`config.mk`:
```
export PLATFORM = asap7
export DESIGN_NAME = imem_fetch_ctrl
export DESIGN_NICKNAME = d
export VERILOG_FILES = /design/src/rtl/imem_fetch_ctrl.sv
export SDC_FILE = /design/constraint.sdc
export NUM_CORES = 1
export LEC_CHECK = 0
export BUFFER_PORTS_ARGS = -buffer_cell BUFx2_ASAP7_75t_R
export CAP_MARGIN = 20
export CORE_MARGIN = 2
export CORE_UTILIZATION = 30
export CORNER = TC
export CTS_CLUSTER_SIZE = 10
export DETAILED_ROUTE_END_ITERATION = 8
export PLACE_DENSITY = 0.49
export SLEW_MARGIN = 20
export SYNTH_ARGS = -nofsm -noshare
export SYNTH_HDL_FRONTEND = slang
export SYNTH_SLANG_ARGS = --single-unit
```
`constraint.sdc`:
```
# times in ps, capacitances in fF
create_clock -name clk -period 740 [get_ports clk]
set_input_delay 37 -clock clk [delete_from_list [all_inputs] [get_ports clk]]
set_output_delay 37 -clock clk [all_outputs]
set_load 10 [all_outputs]
```
`src/rtl/imem_fetch_ctrl.sv`:
```
// Instruction-fetch sequencer: owns the fetch PC, prefetches words from imem
// into a small queue for decode, and applies execute redirects.
module imem_fetch_ctrl #(
  parameter logic [31:0] RESET_PC  = 32'h0000_0000,
  parameter int          DEPTH     = 4,
  parameter int          MEM_WORDS = 1024
) (
  input  logic        clk,
  input  logic        rst,
  output logic [31:0] imem_addr,
  input  logic [31:0] imem_data,
  output logic        out_valid,
  input  logic        out_ready,
  output logic [31:0] out_instr,
  output logic [31:0] out_pc,
  input  logic        redirect_valid,
  input  logic [31:0] redirect_pc,
  output logic        fault
);

  localparam int          AW      = $clog2(DEPTH);
  localparam logic [AW:0] FULL    = (AW+1)'(DEPTH);
  localparam logic [31:0] LAST_PC = 32'(MEM_WORDS*4-4);

  typedef enum logic {
    FETCH,
    HALT
  } state_t;

  typedef struct packed {
    logic [31:0] instr;
    logic [31:0] pc;
  } entry_t;

  state_t        state;
  state_t        state_nx;
  entry_t        q [DEPTH];
  logic [AW-1:0] wptr;
  logic [AW-1:0] rptr;
  logic [AW:0]   count;
  logic [31:0]   fetch_pc;
  logic [31:0]   seq_pc;
  logic          fault_q;

  logic target_ok;
  logic pop;
  logic push;
  logic flush;
  logic trap;

  assign imem_addr = fetch_pc;
  assign out_valid = (count != '0);
  assign out_instr = q[rptr].instr;
  assign out_pc    = q[rptr].pc;
  assign fault     = fault_q;

  assign target_ok = (redirect_pc[1:0] == 2'b00) &&
                     (redirect_pc <= LAST_PC);

  // Sequential PC wraps from the top of imem back to zero.
  assign seq_pc = (fetch_pc == LAST_PC) ? 32'd0
                                        : fetch_pc + 32'd4;

  always_ff @(posedge clk) begin
    if (rst) begin
      state <= FETCH;
    end else begin
      state <= state_nx;
    end
  end

  always_comb begin
    state_nx = state;
    pop      = 1'b0;
    push     = 1'b0;
    flush    = 1'b0;
    trap     = 1'b0;
    unique case (state)
      FETCH: begin
        unique case (1'b1)
          redirect_valid && !target_ok: begin
            flush    = 1'b1;
            trap     = 1'b1;
            state_nx = HALT;
          end
          redirect_valid && target_ok: begin
            flush = 1'b1;
          end
          !redirect_valid: begin
            pop  = out_valid && out_ready;
            push = (count != FULL) || pop;
          end
        endcase
      end
      HALT: begin
        state_nx = HALT;
      end
    endcase
  end

  always_ff @(posedge clk) begin
    if (rst) begin
      fetch_pc <= RESET_PC;
      wptr     <= '0;
      rptr     <= '0;
      count    <= '0;
      fault_q  <= 1'b0;
      for (int i = 0; i < DEPTH; i++) begin
        q[i] <= '0;
      end
    end else begin
      if (trap) begin
        fault_q <= 1'b1;
      end
      // Flushing keeps rptr so the head outputs hold their last value.
      if (flush) begin
        wptr  <= rptr;
        count <= '0;
        if (target_ok) begin
          fetch_pc <= redirect_pc;
        end
      end else begin
        if (push) begin
          q[wptr]  <= '{instr: imem_data, pc: fetch_pc};
          wptr     <= wptr + AW'(1);
          fetch_pc <= seq_pc;
        end
        if (pop) begin
          rptr <= rptr + AW'(1);
        end
        if (push && !pop) begin
          count <= count + (AW+1)'(1);
        end else if (pop && !push) begin
          count <= count - (AW+1)'(1);
        end
      end
    end
  end

endmodule

```
==> results of run 1 <==
==> routing by layer <==
metal	track usage, %	share of wire, %
M7	0	0
M6	0	0.035
M5	1.401	2.6
M4	2.421	9.4
M3	13.42	45
M2	17.45	43
==> state kept, by name (all words and copies together) (netlist names), named ones only <==
signal and count:
q 256, wptr 2, rptr 2, imem_addr 32, fault 1, count 3
state 1
==> worst max-delay path by stage <==
| stage | start | end | slack [ps] |
|---|---|---|---|
| final | flip-flop | out_pc[19] | 209 |
| after global routing | flip-flop | out_pc[18] | 205 |
| after CTS | flip-flop | out_pc[18] | 249 |
| after detailed placement | state$_SDFF_PP0_ | q[2][53]$_SDFFCE_PN0P_ | 274 |
| after global placement | state$_SDFF_PP0_ | q[2][51]$_SDFFCE_PN0P_ | 281 |
| after floorplan | imem_addr[5]$_SDFFE_PP0P_ | imem_addr[31]$_SDFFE_PP0P_ | 413 |
==> through the flow <==
step	worst slack, ps	area (sq um)
CTS	248.8	236.2
floorplan	413.1	209.4
finish	208.9	238.3
global route	204.5	238.3
detailed placement	274.3	218.5
global placement	281.0	217.7
==> cells by family after synthesis <==
logic type / Yosys count
and+or+nand+nor: 368
AOI/OAI and AO/OA: 637
DFF: 299
buffers and inverters: 347
xor gates and xnor gates: 3
==> cell type report <==
type                    count  area [sq um]  share of cell area [%]
well taps                 243         7.086                   2.974
repair buffers            278         23.26                   9.759
inverters                 172         7.552                   3.169
multi-input cells        1008         101.5                   42.60
flip-flops and latches    299         87.23                   36.61
clock buffers              44         11.65                   4.889
==> power by group through the flow <==
stage | sequential [mW] | combinational [mW] | clock [mW]
floorplan | 0.518 | 0.100 | 0
finish | 0.512 | 0.132 | 0.522
global route | 0.512 | 0.138 | 0.545
CTS | 0.512 | 0.131 | 0.528
global placement | 0.523 | 0.122 | 0
detailed placement | 0.523 | 0.123 | 0
==> Yosys cell counts (all sizes together) <==
master / instances / area share [%]
DFFHQN: 299 / 42
AO21: 194 / 8.1
OAI21: 178 / 9.9
BUF: 175 / 6.3
INV: 172 / 3.6
OR3: 115 / 4.8
OA21: 102 / 5.0
NOR2: 83 / 3.5
AO32: 80 / 4.5
NAND2: 76 / 3.2
OA211: 66 / 3.7
OR4: 24 / 1.2
AND2: 17 / 0.71
AND3: 13 / 0.54
OR2: 13 / 0.54
AOI21: 12 / 0.67
AND4: 11 / 0.54
OR5: 8 / 0.45
AND5: 3 / 0.17
NAND3: 3 / 0.23
NOR3: 2 / 0.15
XNOR2: 2 / 0.15
AO211: 1 / 0.11
AO31: 1 / 0.11
AOI211: 1 / 0.084
AOI221: 1 / 0.097
OA31: 1 / 0.10
XOR2: 1 / 0.077
==> worst max-delay path, delay by kind of cell, from the launching register on <==
kind,cells,cell delay [ps]
flip-flops,1,133
buffers and inverters,2,105
AO/OA/AOI/OAI,2,95
==> placed cells by master (no fill, tap or decap), types with 2 or more instances in the layout <==
master    count
AND3x1       13
AOI21x1      12
INVx2         2
OA211x2      66
NAND2x1      76
AO21x1      194
BUFx24        2
AO32x1       80
BUFx6f        6
NOR2x1       83
OR5x1         8
BUFx8         5
OA21x2      102
BUFx2       254
INVx1       170
OR2x2        13
OR3x1       115
BUFx16f      35
NOR3x1        2
AND5x1        3
BUFx10        5
OR4x1        23
DFFHQNx1    297
XNOR2x2       2
BUFx3        13
AND4x1       11
NAND3x1       3
OAI21x1     178
AND2x2       17
==> flow_summary.yaml, run 1 <==
timing:
  rsz0062_at_grt: "false"
  hold_viol_final: 0
  period_needed_ps: 531.1
  tns_ps: 0
  slew_viol_final: 0
  worst_pin_slew_ps: 268.2
  hold_ws_ps: 3.897
  slew-limit-headroom_pct: 16.20
  fin_crit_sh_pct: 71.77
  max_freq_mhz: 1883
  final-setup-viol-count: 0
  fin_worst_skew_ps: 8.237
power:
  p_sw_mw: 0.2882
  power_density_mw_per_mm2: 4891
  combPwrFrac_pct: 11.3
  p_total_mw: 1.165
  ir_drop_v: 0.001851
  clock_power_share_pct: 44.8
  p_leak_nw: 238.3
  swShare_pct: 24.73
  p_int_mw: 0.8770
  seqPwrFrac_pct: 43.9
worst_setup_path:
  reg2reg_depth: 7
  critPathRequiredTime_ps: 703
  worstReg2RegStart: "state$_SDFF_PP0_"
  ff2ff_setup_slack_ps: 234
  cp_max_fo: 76
  arrival_ps: 494
  slowest_delay_ps: 133
  critical_path_class: "reg -> out"
  crit_path_end_kind: "output pin"
  r2r_end: "q[2][61]$_SDFFCE_PN0P_"
  cpMaxStageDelayCell: "DFFHQNx3"
  path_cells: "BUFx10 > OA211x2 > AO21x1 > BUFx2"
  startpoint_type: "flip-flop"
synthesis:
  ys_types: 32
  syn_inst: 1654
  synthSimpleGateAreaFrac_pct: 15.95
  synth_compound_gate_area_share_pct: 32.30
  synth-xor-area-share_pct: 0.2298
  synth_adder_area_share_pct: 0
  synth_area_sq_um: 209.4
  synth-seq-area-share_pct: 41.63
  ys_ff_latch: 299
  synth_comb_area_leader: "compound AO/OA/AOI/OAI gates"
  syn_avg_cell_area_sq_um: 0.1266
  syn_nets: 1722
  ys_warn_count: 1
global_route:
  grt_max_degree: 98
  overflow: 0
  grt_pass1_vias: 14110
  grt_usage_pct: 7.102
  grt_pass1_wl_um: 8402
hold_path:
  hold_end: "imem_addr[6]$_SDFFE_PP0P_"
  whs_path_depth: 4
  worstHoldStart: "redirect_pc[6]"
  hp-class: "in -> reg"
floorplanning:
  start_util_pct: 30.34
  die_w_um: 30.42
  core_area_sq_um: 690.2
  die_area_sq_um: 925.4
  io_pins: 166
  num_rows: 97
  die_h_um: 30.42
final_layout:
  final_cells: 2044
  n_antenna_cell: 0
  layout.nets: 1862
  fill_cells: 3216
  fin_util_pct: 34.53
  syn2layout_area_growth_pct: 13.79
  drive_gt1_share_pct: 29.48
clocking:
  clkSinkCount: 299
  cts_made_buffers: 35
  cts_setup_buffers: 0
  clockBufferDepth: 3
  cts-root-buf: "BUFx8"
  cts_tree: "built"
  ctsResizeCount: 0
  clkLatencyLatePin_ps: 89
  cts_hold_buf: 83
  htreeDepth: 2
  clk_pin_slew_ps: 11
routing:
  drt_iter0_drc: 386
  drtPass1Iterations: 4
  drt_wl_total_um: 5690
  drt-m2-wl_um: 2471
  wl_m4_um: 535
  dr_wl_m3_um: 2535
  drt.antenna.violating_nets: 0
  vias: 15730
  drc: 0
  wl_per_cell_um: 2.784
  via_per_inst: 7.695
run:
  cap_violations: 0
placed_design:
  dp.cells: 1910
  portBuffers: 165
  place.gp.congestion: 0.5430
  dp_hpwl_um: 3540
status:
  status: "finished, final reports clean"
(Power assumes the default switching activity.)
==> run 2: changes to the inputs <==
==> constraint.sdc (replaced) <==
# times in ps, capacitances in fF
create_clock -name clk -period 560 [get_ports clk]
set_input_delay 28 -clock clk [delete_from_list [all_inputs] [get_ports clk]]
set_output_delay 28 -clock clk [all_outputs]
set_load 10 [all_outputs]
==> flow_summary.yaml, run 2 (synthesis results as in run 1) <==
worst_setup_path:
  cp_max_fo: 60
  r2r_end: "q[0][33]$_SDFFCE_PN0P_"
  arrival_ps: 422
  ff2ff_setup_slack_ps: 173
  reg2reg_depth: 7
  critical_path_class: "reg -> out"
  worstReg2RegStart: "count[0]$_SDFFE_PP0P_"
  critPathRequiredTime_ps: 532
  crit_path_end_kind: "output pin"
  startpoint_type: "flip-flop"
power:
  power_density_mw_per_mm2: 6410
  p_leak_nw: 236.3
  ir_drop_v: 0.002671
global_route:
  grt_pass1_vias: 14440
  grt_max_degree: 101
  grt_usage_pct: 7.112
  overflow: 0
  grt_pass1_wl_um: 8455
routing:
  drt-m2-wl_um: 2512
  wl_m4_um: 463
  wl_per_cell_um: 2.704
  drt.antenna.violating_nets: 0
  drtPass1Iterations: 4
  drt_iter0_drc: 363
  dr_wl_m3_um: 2554
  vias: 16000
  via_per_inst: 7.599
  drt_wl_total_um: 5692
  drc: 0
clocking:
  clkLatencyLatePin_ps: 90
  cts_made_buffers: 35
  clockBufferDepth: 3
  cts-root-buf: "BUFx8"
  clk_pin_slew_ps: 11
  clkSinkCount: 299
  htreeDepth: 2
  cts_tree: "built"
placed_design:
  dp_slack_ps: 184.9
  place.gp.congestion: 0.5396
  dp.cells: 1908
  portBuffers: 165
  dp_hpwl_um: 3439
  place_area_sq_um: 217.7
final_layout:
  drive_gt1_share_pct: 31.79
  syn2layout_area_growth_pct: 14.91
  stdcell_area_sq_um: 240.6
  layout_common_cells: "BUFx2 (323), DFFHQNx1 (297), AO21x1 (194)"
  largest_register_ffs: 256
  final_cells: 2105
  regMostFlops: "q"
  final_common_cell: "BUFx2"
  layout.nets: 1922
  n_antenna_cell: 0
status:
  status: "finished, final reports clean"
timing:
  setup_slack_ps: 110.0
  slew-limit-headroom_pct: 19.15
  max_freq_mhz: 2222
  tns_ps: 0
  period_needed_ps: 450.0
  final-setup-viol-count: 0
  fin_crit_sh_pct: 80.36
  hold_viol_final: 0
  slew_viol_final: 0
  fin_worst_skew_ps: 8.243
  worst_pin_slew_ps: 258.7
  rsz0062_at_grt: "false"
hold_path:
  whs_path_depth: 5
  worstHoldStart: "redirect_pc[8]"
  hp-class: "in -> reg"
  hold_end: "imem_addr[8]$_SDFFE_PP0P_"
floorplanning:
  start_util_pct: 30.34
  die_area_sq_um: 925.4
  die_w_um: 30.42
  die_h_um: 30.42
  io_pins: 166
  num_rows: 97
  core_area_sq_um: 690.2
run:
  cap_violations: 0
run 2: changes by cell type in the layout (fill, tap and decap cells not counted), moves of 2 or more:
cell and change:
BUFx10 -4, BUFx2 +69, BUFx3 +2, BUFx24 -2
BUFx16f -4
run 2: power breakdown:
group / internal (mW) / switching [mW] / leakage, nW
registers: 0.662 / 0.0136 / 65.9
clock network: 0.422 / 0.266 / 18.0
logic: 0.0688 / 0.109 / 152
total: 1.15 / 0.389 / 236
run 2: worst max-delay path, stage by stage, from the launching register on:
cell and delay [ps]:
DFFHQNx3 110, BUFx6f 50, OA211x2 64, AO21x1 25, BUFx2 37
run 2: worst max path at each step:
stage	endpoint	slack (ps)	cells after the start
2_1_floorplan	imem_addr[31]$_SDFFE_PP0P_	233	7
3_3_place_gp	imem_addr[31]$_SDFFE_PP0P_	187	5
3_5_place_dp	imem_addr[31]$_SDFFE_PP0P_	185	5
4_1_cts	out_pc[6]	118	4
5_1_grt	out_pc[30]	94	4
6_report	out_pc[17]	110	4
run 2: routing by layer:
metal / up-vias / track usage (%) / part of all wire (%)
M1: 6126 / - / -
M5: 0 / 1.465 / 2.8
M3: 759 / 13.50 / 45
M2: 8978 / 17.58 / 44
M6: 0 / 0 / 0
M4: 133 / 2.165 / 8.1
M7: - / 0 / 0
run 2: cell type report:
| type | count | area, sq um |
|---|---|---|
| Clock buffer | 43 | 11.33 |
| Clock inverter | 2 | 0.5249 |
| Fill cell | 3190 | 449.5 |
| Inverter | 172 | 7.552 |
| Multi-Input combinational cell | 1008 | 101.5 |
| Sequential cell | 299 | 87.23 |
| Tap cell | 243 | 7.086 |
| Timing Repair Buffer | 338 | 25.40 |
run 2: per-stage QoR:
step                      power (mW)  utilization, %  hold WS (ps)
after floorplan               0.8172               -         38.42
after global placement        0.8519           31.54         60.94
after detailed placement      0.8526           31.54         60.94
after CTS                      1.554           34.84       0.05666
after global routing           1.584           34.87        0.2790
final                          1.542           34.87         6.153
run 2: timing repair:
action,4_1_cts,5_1_grt
resized for setup,0,0
setup buffers,0,0
hold buffers,149,3
endpoints found under the hold margin,150,8
setup endpoints to repair,0,0
==> run 3: changes to the inputs <==
--- a/config.mk
+++ b/config.mk
@@ -5,6 +5,7 @@
 export SDC_FILE = /design/constraint.sdc
 export NUM_CORES = 1
 export LEC_CHECK = 0
+export ABC_AREA = 1
 export BUFFER_PORTS_ARGS = -buffer_cell BUFx2_ASAP7_75t_R
 export CAP_MARGIN = 20
 export CORE_MARGIN = 2
@@ -12,7 +13,7 @@
 export CORNER = TC
 export CTS_CLUSTER_SIZE = 10
 export DETAILED_ROUTE_END_ITERATION = 8
-export PLACE_DENSITY = 0.49
+export PLACE_DENSITY = 0.51
 export SLEW_MARGIN = 20
 export SYNTH_ARGS = -nofsm -noshare
 export SYNTH_HDL_FRONTEND = slang
==> constraint.sdc (replaced) <==
# times in ps, capacitances in fF
create_clock -name clk -period 410 [get_ports clk]
set_input_delay 20.5 -clock clk [delete_from_list [all_inputs] [get_ports clk]]
set_output_delay 20.5 -clock clk [all_outputs]
set_load 10 [all_outputs]
==> flow_summary.yaml, run 3 <==
status:
  status: "finished with violations"
  violations: "negative setup slack"
final_layout:
  n_antenna_cell: 0
  regMostFlops: "q"
  syn2layout_area_growth_pct: 16.47
  largest_register_ffs: 256
  drive_gt1_share_pct: 23.25
  layout_common_cells: "AO21x1 (395), BUFx2 (350), DFFHQNx1 (296)"
  final_common_cell: "AO21x1"
  fill_cells: 3431
  stdcell_area_sq_um: 249.1
  layout.nets: 2096
timing:
  worst_pin_slew_ps: 278.1
  setup_slack_ps: -40.11
  fin_worst_skew_ps: 8.987
  hold_viol_final: 0
  period_needed_ps: 450.1
  rsz0062_at_grt: "false"
  slew_viol_final: 0
  slew-limit-headroom_pct: 13.09
  final-setup-viol-count: 27
  hold_ws_ps: 3.119
  fin_crit_sh_pct: 109.8
  max_freq_mhz: 2222
synthesis:
  async_flop_share_pct: 0
  syn_inst: 1780
  synth_area_sq_um: 213.9
  yosys.area.top_type: "DFFHQNx1"
  yosysMostFrequentCell: "AO21x1"
  synthSimpleGateAreaFrac_pct: 18.06
  synth-main-ff-cell: "DFFHQNx1"
  synth-xor-area-share_pct: 0.8248
  synth_top_area_share_pct: 40.76
  synth_adder_area_share_pct: 0
  ys_top_cells_by_count: "AO21x1 (396), DFFHQNx1 (299), INVx1 (283)"
  synth_area_leaders: "DFFHQNx1 (41%), AO21x1 (16%), NAND2x1 (5.9%), INVx1 (5.8%), BUFx2 (4.9%)"
  synth_comb_area_leader: "compound AO/OA/AOI/OAI gates"
  syn_nets: 1848
  ys_warn_count: 1
  ys_types: 28
  synth-seq-area-share_pct: 40.76
  synth_compound_gate_area_share_pct: 28.85
  syn_avg_cell_area_sq_um: 0.1202
  ys_ff_latch: 299
hold_path:
  whs_path_depth: 5
  worstHoldStart: "out_ready"
  hp-class: "in -> reg"
worst_setup_path:
  startpoint_type: "flip-flop"
  slowest_delay_ps: 75
  path_cells: "BUFx10 > AO21x1 > AO21x1 > NAND2x1 > BUFx2"
  crit_path_end_kind: "output pin"
  r2r_end: "q[3][58]$_DFFE_PP_"
  critPathRequiredTime_ps: 390
  crit_top_cell: "AO21x1"
  cpMaxStageDelayCell: "DFFHQNx3"
  arrival_ps: 430
  critical_path_class: "reg -> out"
  cp_max_fo: 128
  ff2ff_setup_slack_ps: 63
  reg2reg_depth: 6
  worstReg2RegStart: "wptr[1]$_SDFFE_PP0P_"
clocking:
  clkSinkCount: 299
  clkLatencyLatePin_ps: 90
  cts_tree: "built"
  cts-root-buf: "BUFx8"
  cts_setup_buffers: 0
  clk_pin_slew_ps: 11
  cts_made_buffers: 35
  htreeDepth: 2
  clockBufferDepth: 3
placed_design:
  dp_hpwl_um: 3762
  place_area_sq_um: 224.9
  place.gp.congestion: 0.5522
  dp_slack_ps: 84.35
  portBuffers: 165
floorplanning:
  start_util_pct: 30.37
  die_w_um: 30.70
  num_rows: 98
  core_area_sq_um: 704.4
  die_h_um: 30.70
  die_area_sq_um: 942.6
  io_pins: 166
power:
  power_density_mw_per_mm2: 8815
  p_leak_nw: 229.4
  ir_drop_v: 0.003942
  p_total_mw: 2.196
routing:
  dr_wl_m3_um: 2659
  wl_m4_um: 618
  drtPass1Iterations: 4
  vias: 16700
  maxUsedRoutingLayer: "M5"
  wl_per_cell_um: 2.637
  via_per_inst: 7.306
  drt_iter0_drc: 300
  drt.antenna.violating_nets: 0
  drc: 0
  drt_wl_total_um: 6025
  drt-m2-wl_um: 2608
global_route:
  overflow: 0
  grt_pass1_wl_um: 8902
  grt_usage_pct: 7.464
  grt_pass1_vias: 15270
  grt_max_degree: 129
run:
  cap_violations: 0
run 3: changes by cell type after synthesis, moves of 21 or more:
cell	change
AO21x1	+202
OAI21x1	-150
OR3x1	-113
INVx1	+111
OA21x2	-91
AND3x1	+69
NAND2x1	+68
OA211x2	-65
OAI22x1	+64
AND4x1	+60
AOI21x1	+30
OR4x1	-22
BUFx2	-21
run 3: how the worst max path moves through the flow:
| stage | slack (ps) | to | from |
|---|---|---|---|
| floorplan | 109 | imem_addr[24]$_SDFFE_PP0P_ | imem_addr[8]$_SDFFE_PP0P_ |
| detailed placement | 84 | q[2][6]$_SDFFCE_PN0P_ | count[1]$_SDFFE_PP0P_ |
| global route | 1 | out_pc[9] | flip-flop |
| global placement | 87 | q[2][11]$_SDFFCE_PN0P_ | redirect_valid |
| CTS | 4 | out_pc[14] | flip-flop |
| finish | -40 | out_pc[9] | flip-flop |
run 3: critical path: cells and delay by family, from the launching register on:
family          cells  cell delay (ps)
compound gates      2               78
simple gates        1               17
buf+inv             2               85
flops               1               75
run 3: what timing repair did:
item | CTS | global route
endpoints found under the setup margin | 0 | 43
resized for setup | 0 | 3
hold endpoints to repair | 147 | 0
hold buffers | 173 | 0
run 3: final cells by class:
cell class	instances	area [sq um]	share of cell area, %
Multi-Input combinational cell	1035	102.1	40.99
Inverter	286	12.64	5.074
Tap cell	246	7.173	2.879
Clock buffer	47	11.37	4.565
Timing Repair Buffer	371	28.43	11.41
Sequential cell	299	87.25	35.02
Clock inverter	1	0.1458	0.05852
run 3: power breakdown:
part | switching, mW | internal, mW
registers | 0.0204 | 0.908
clock network | 0.359 | 0.569
logic | 0.224 | 0.115
total | 0.604 | 1.59
run 3: cell families after synthesis:
group                  count (synthesis)
flip-flops                           299
XOR/XNOR                              11
buffers and inverters                446
AO/OA/AOI/OAI                        611
AND/OR/NAND/NOR                      413
run 3: per-layer routing:
| metal | GRT usage [%] | vias up |
|---|---|---|
| M5 | 1.373 | 0 |
| M3 | 14.08 | 934 |
| M4 | 2.490 | 134 |
| M2 | 18.51 | 9175 |
| M6 | 0 | 0 |
| M7 | 0 | - |
| M1 | - | 6452 |
run 3: stage by stage:
| step | cells | TNS [ps] | utilization (%) |
|---|---|---|---|
| after global placement | 2064 | 0 | 31.93 |
| final | 2285 | -702.8 | 35.37 |
| after CTS | 2285 | 0 | 35.36 |
| after global routing | 2285 | 0 | 35.37 |
| after detailed placement | 2064 | 0 | 31.93 |
| after floorplan | 1780 | 0 | - |
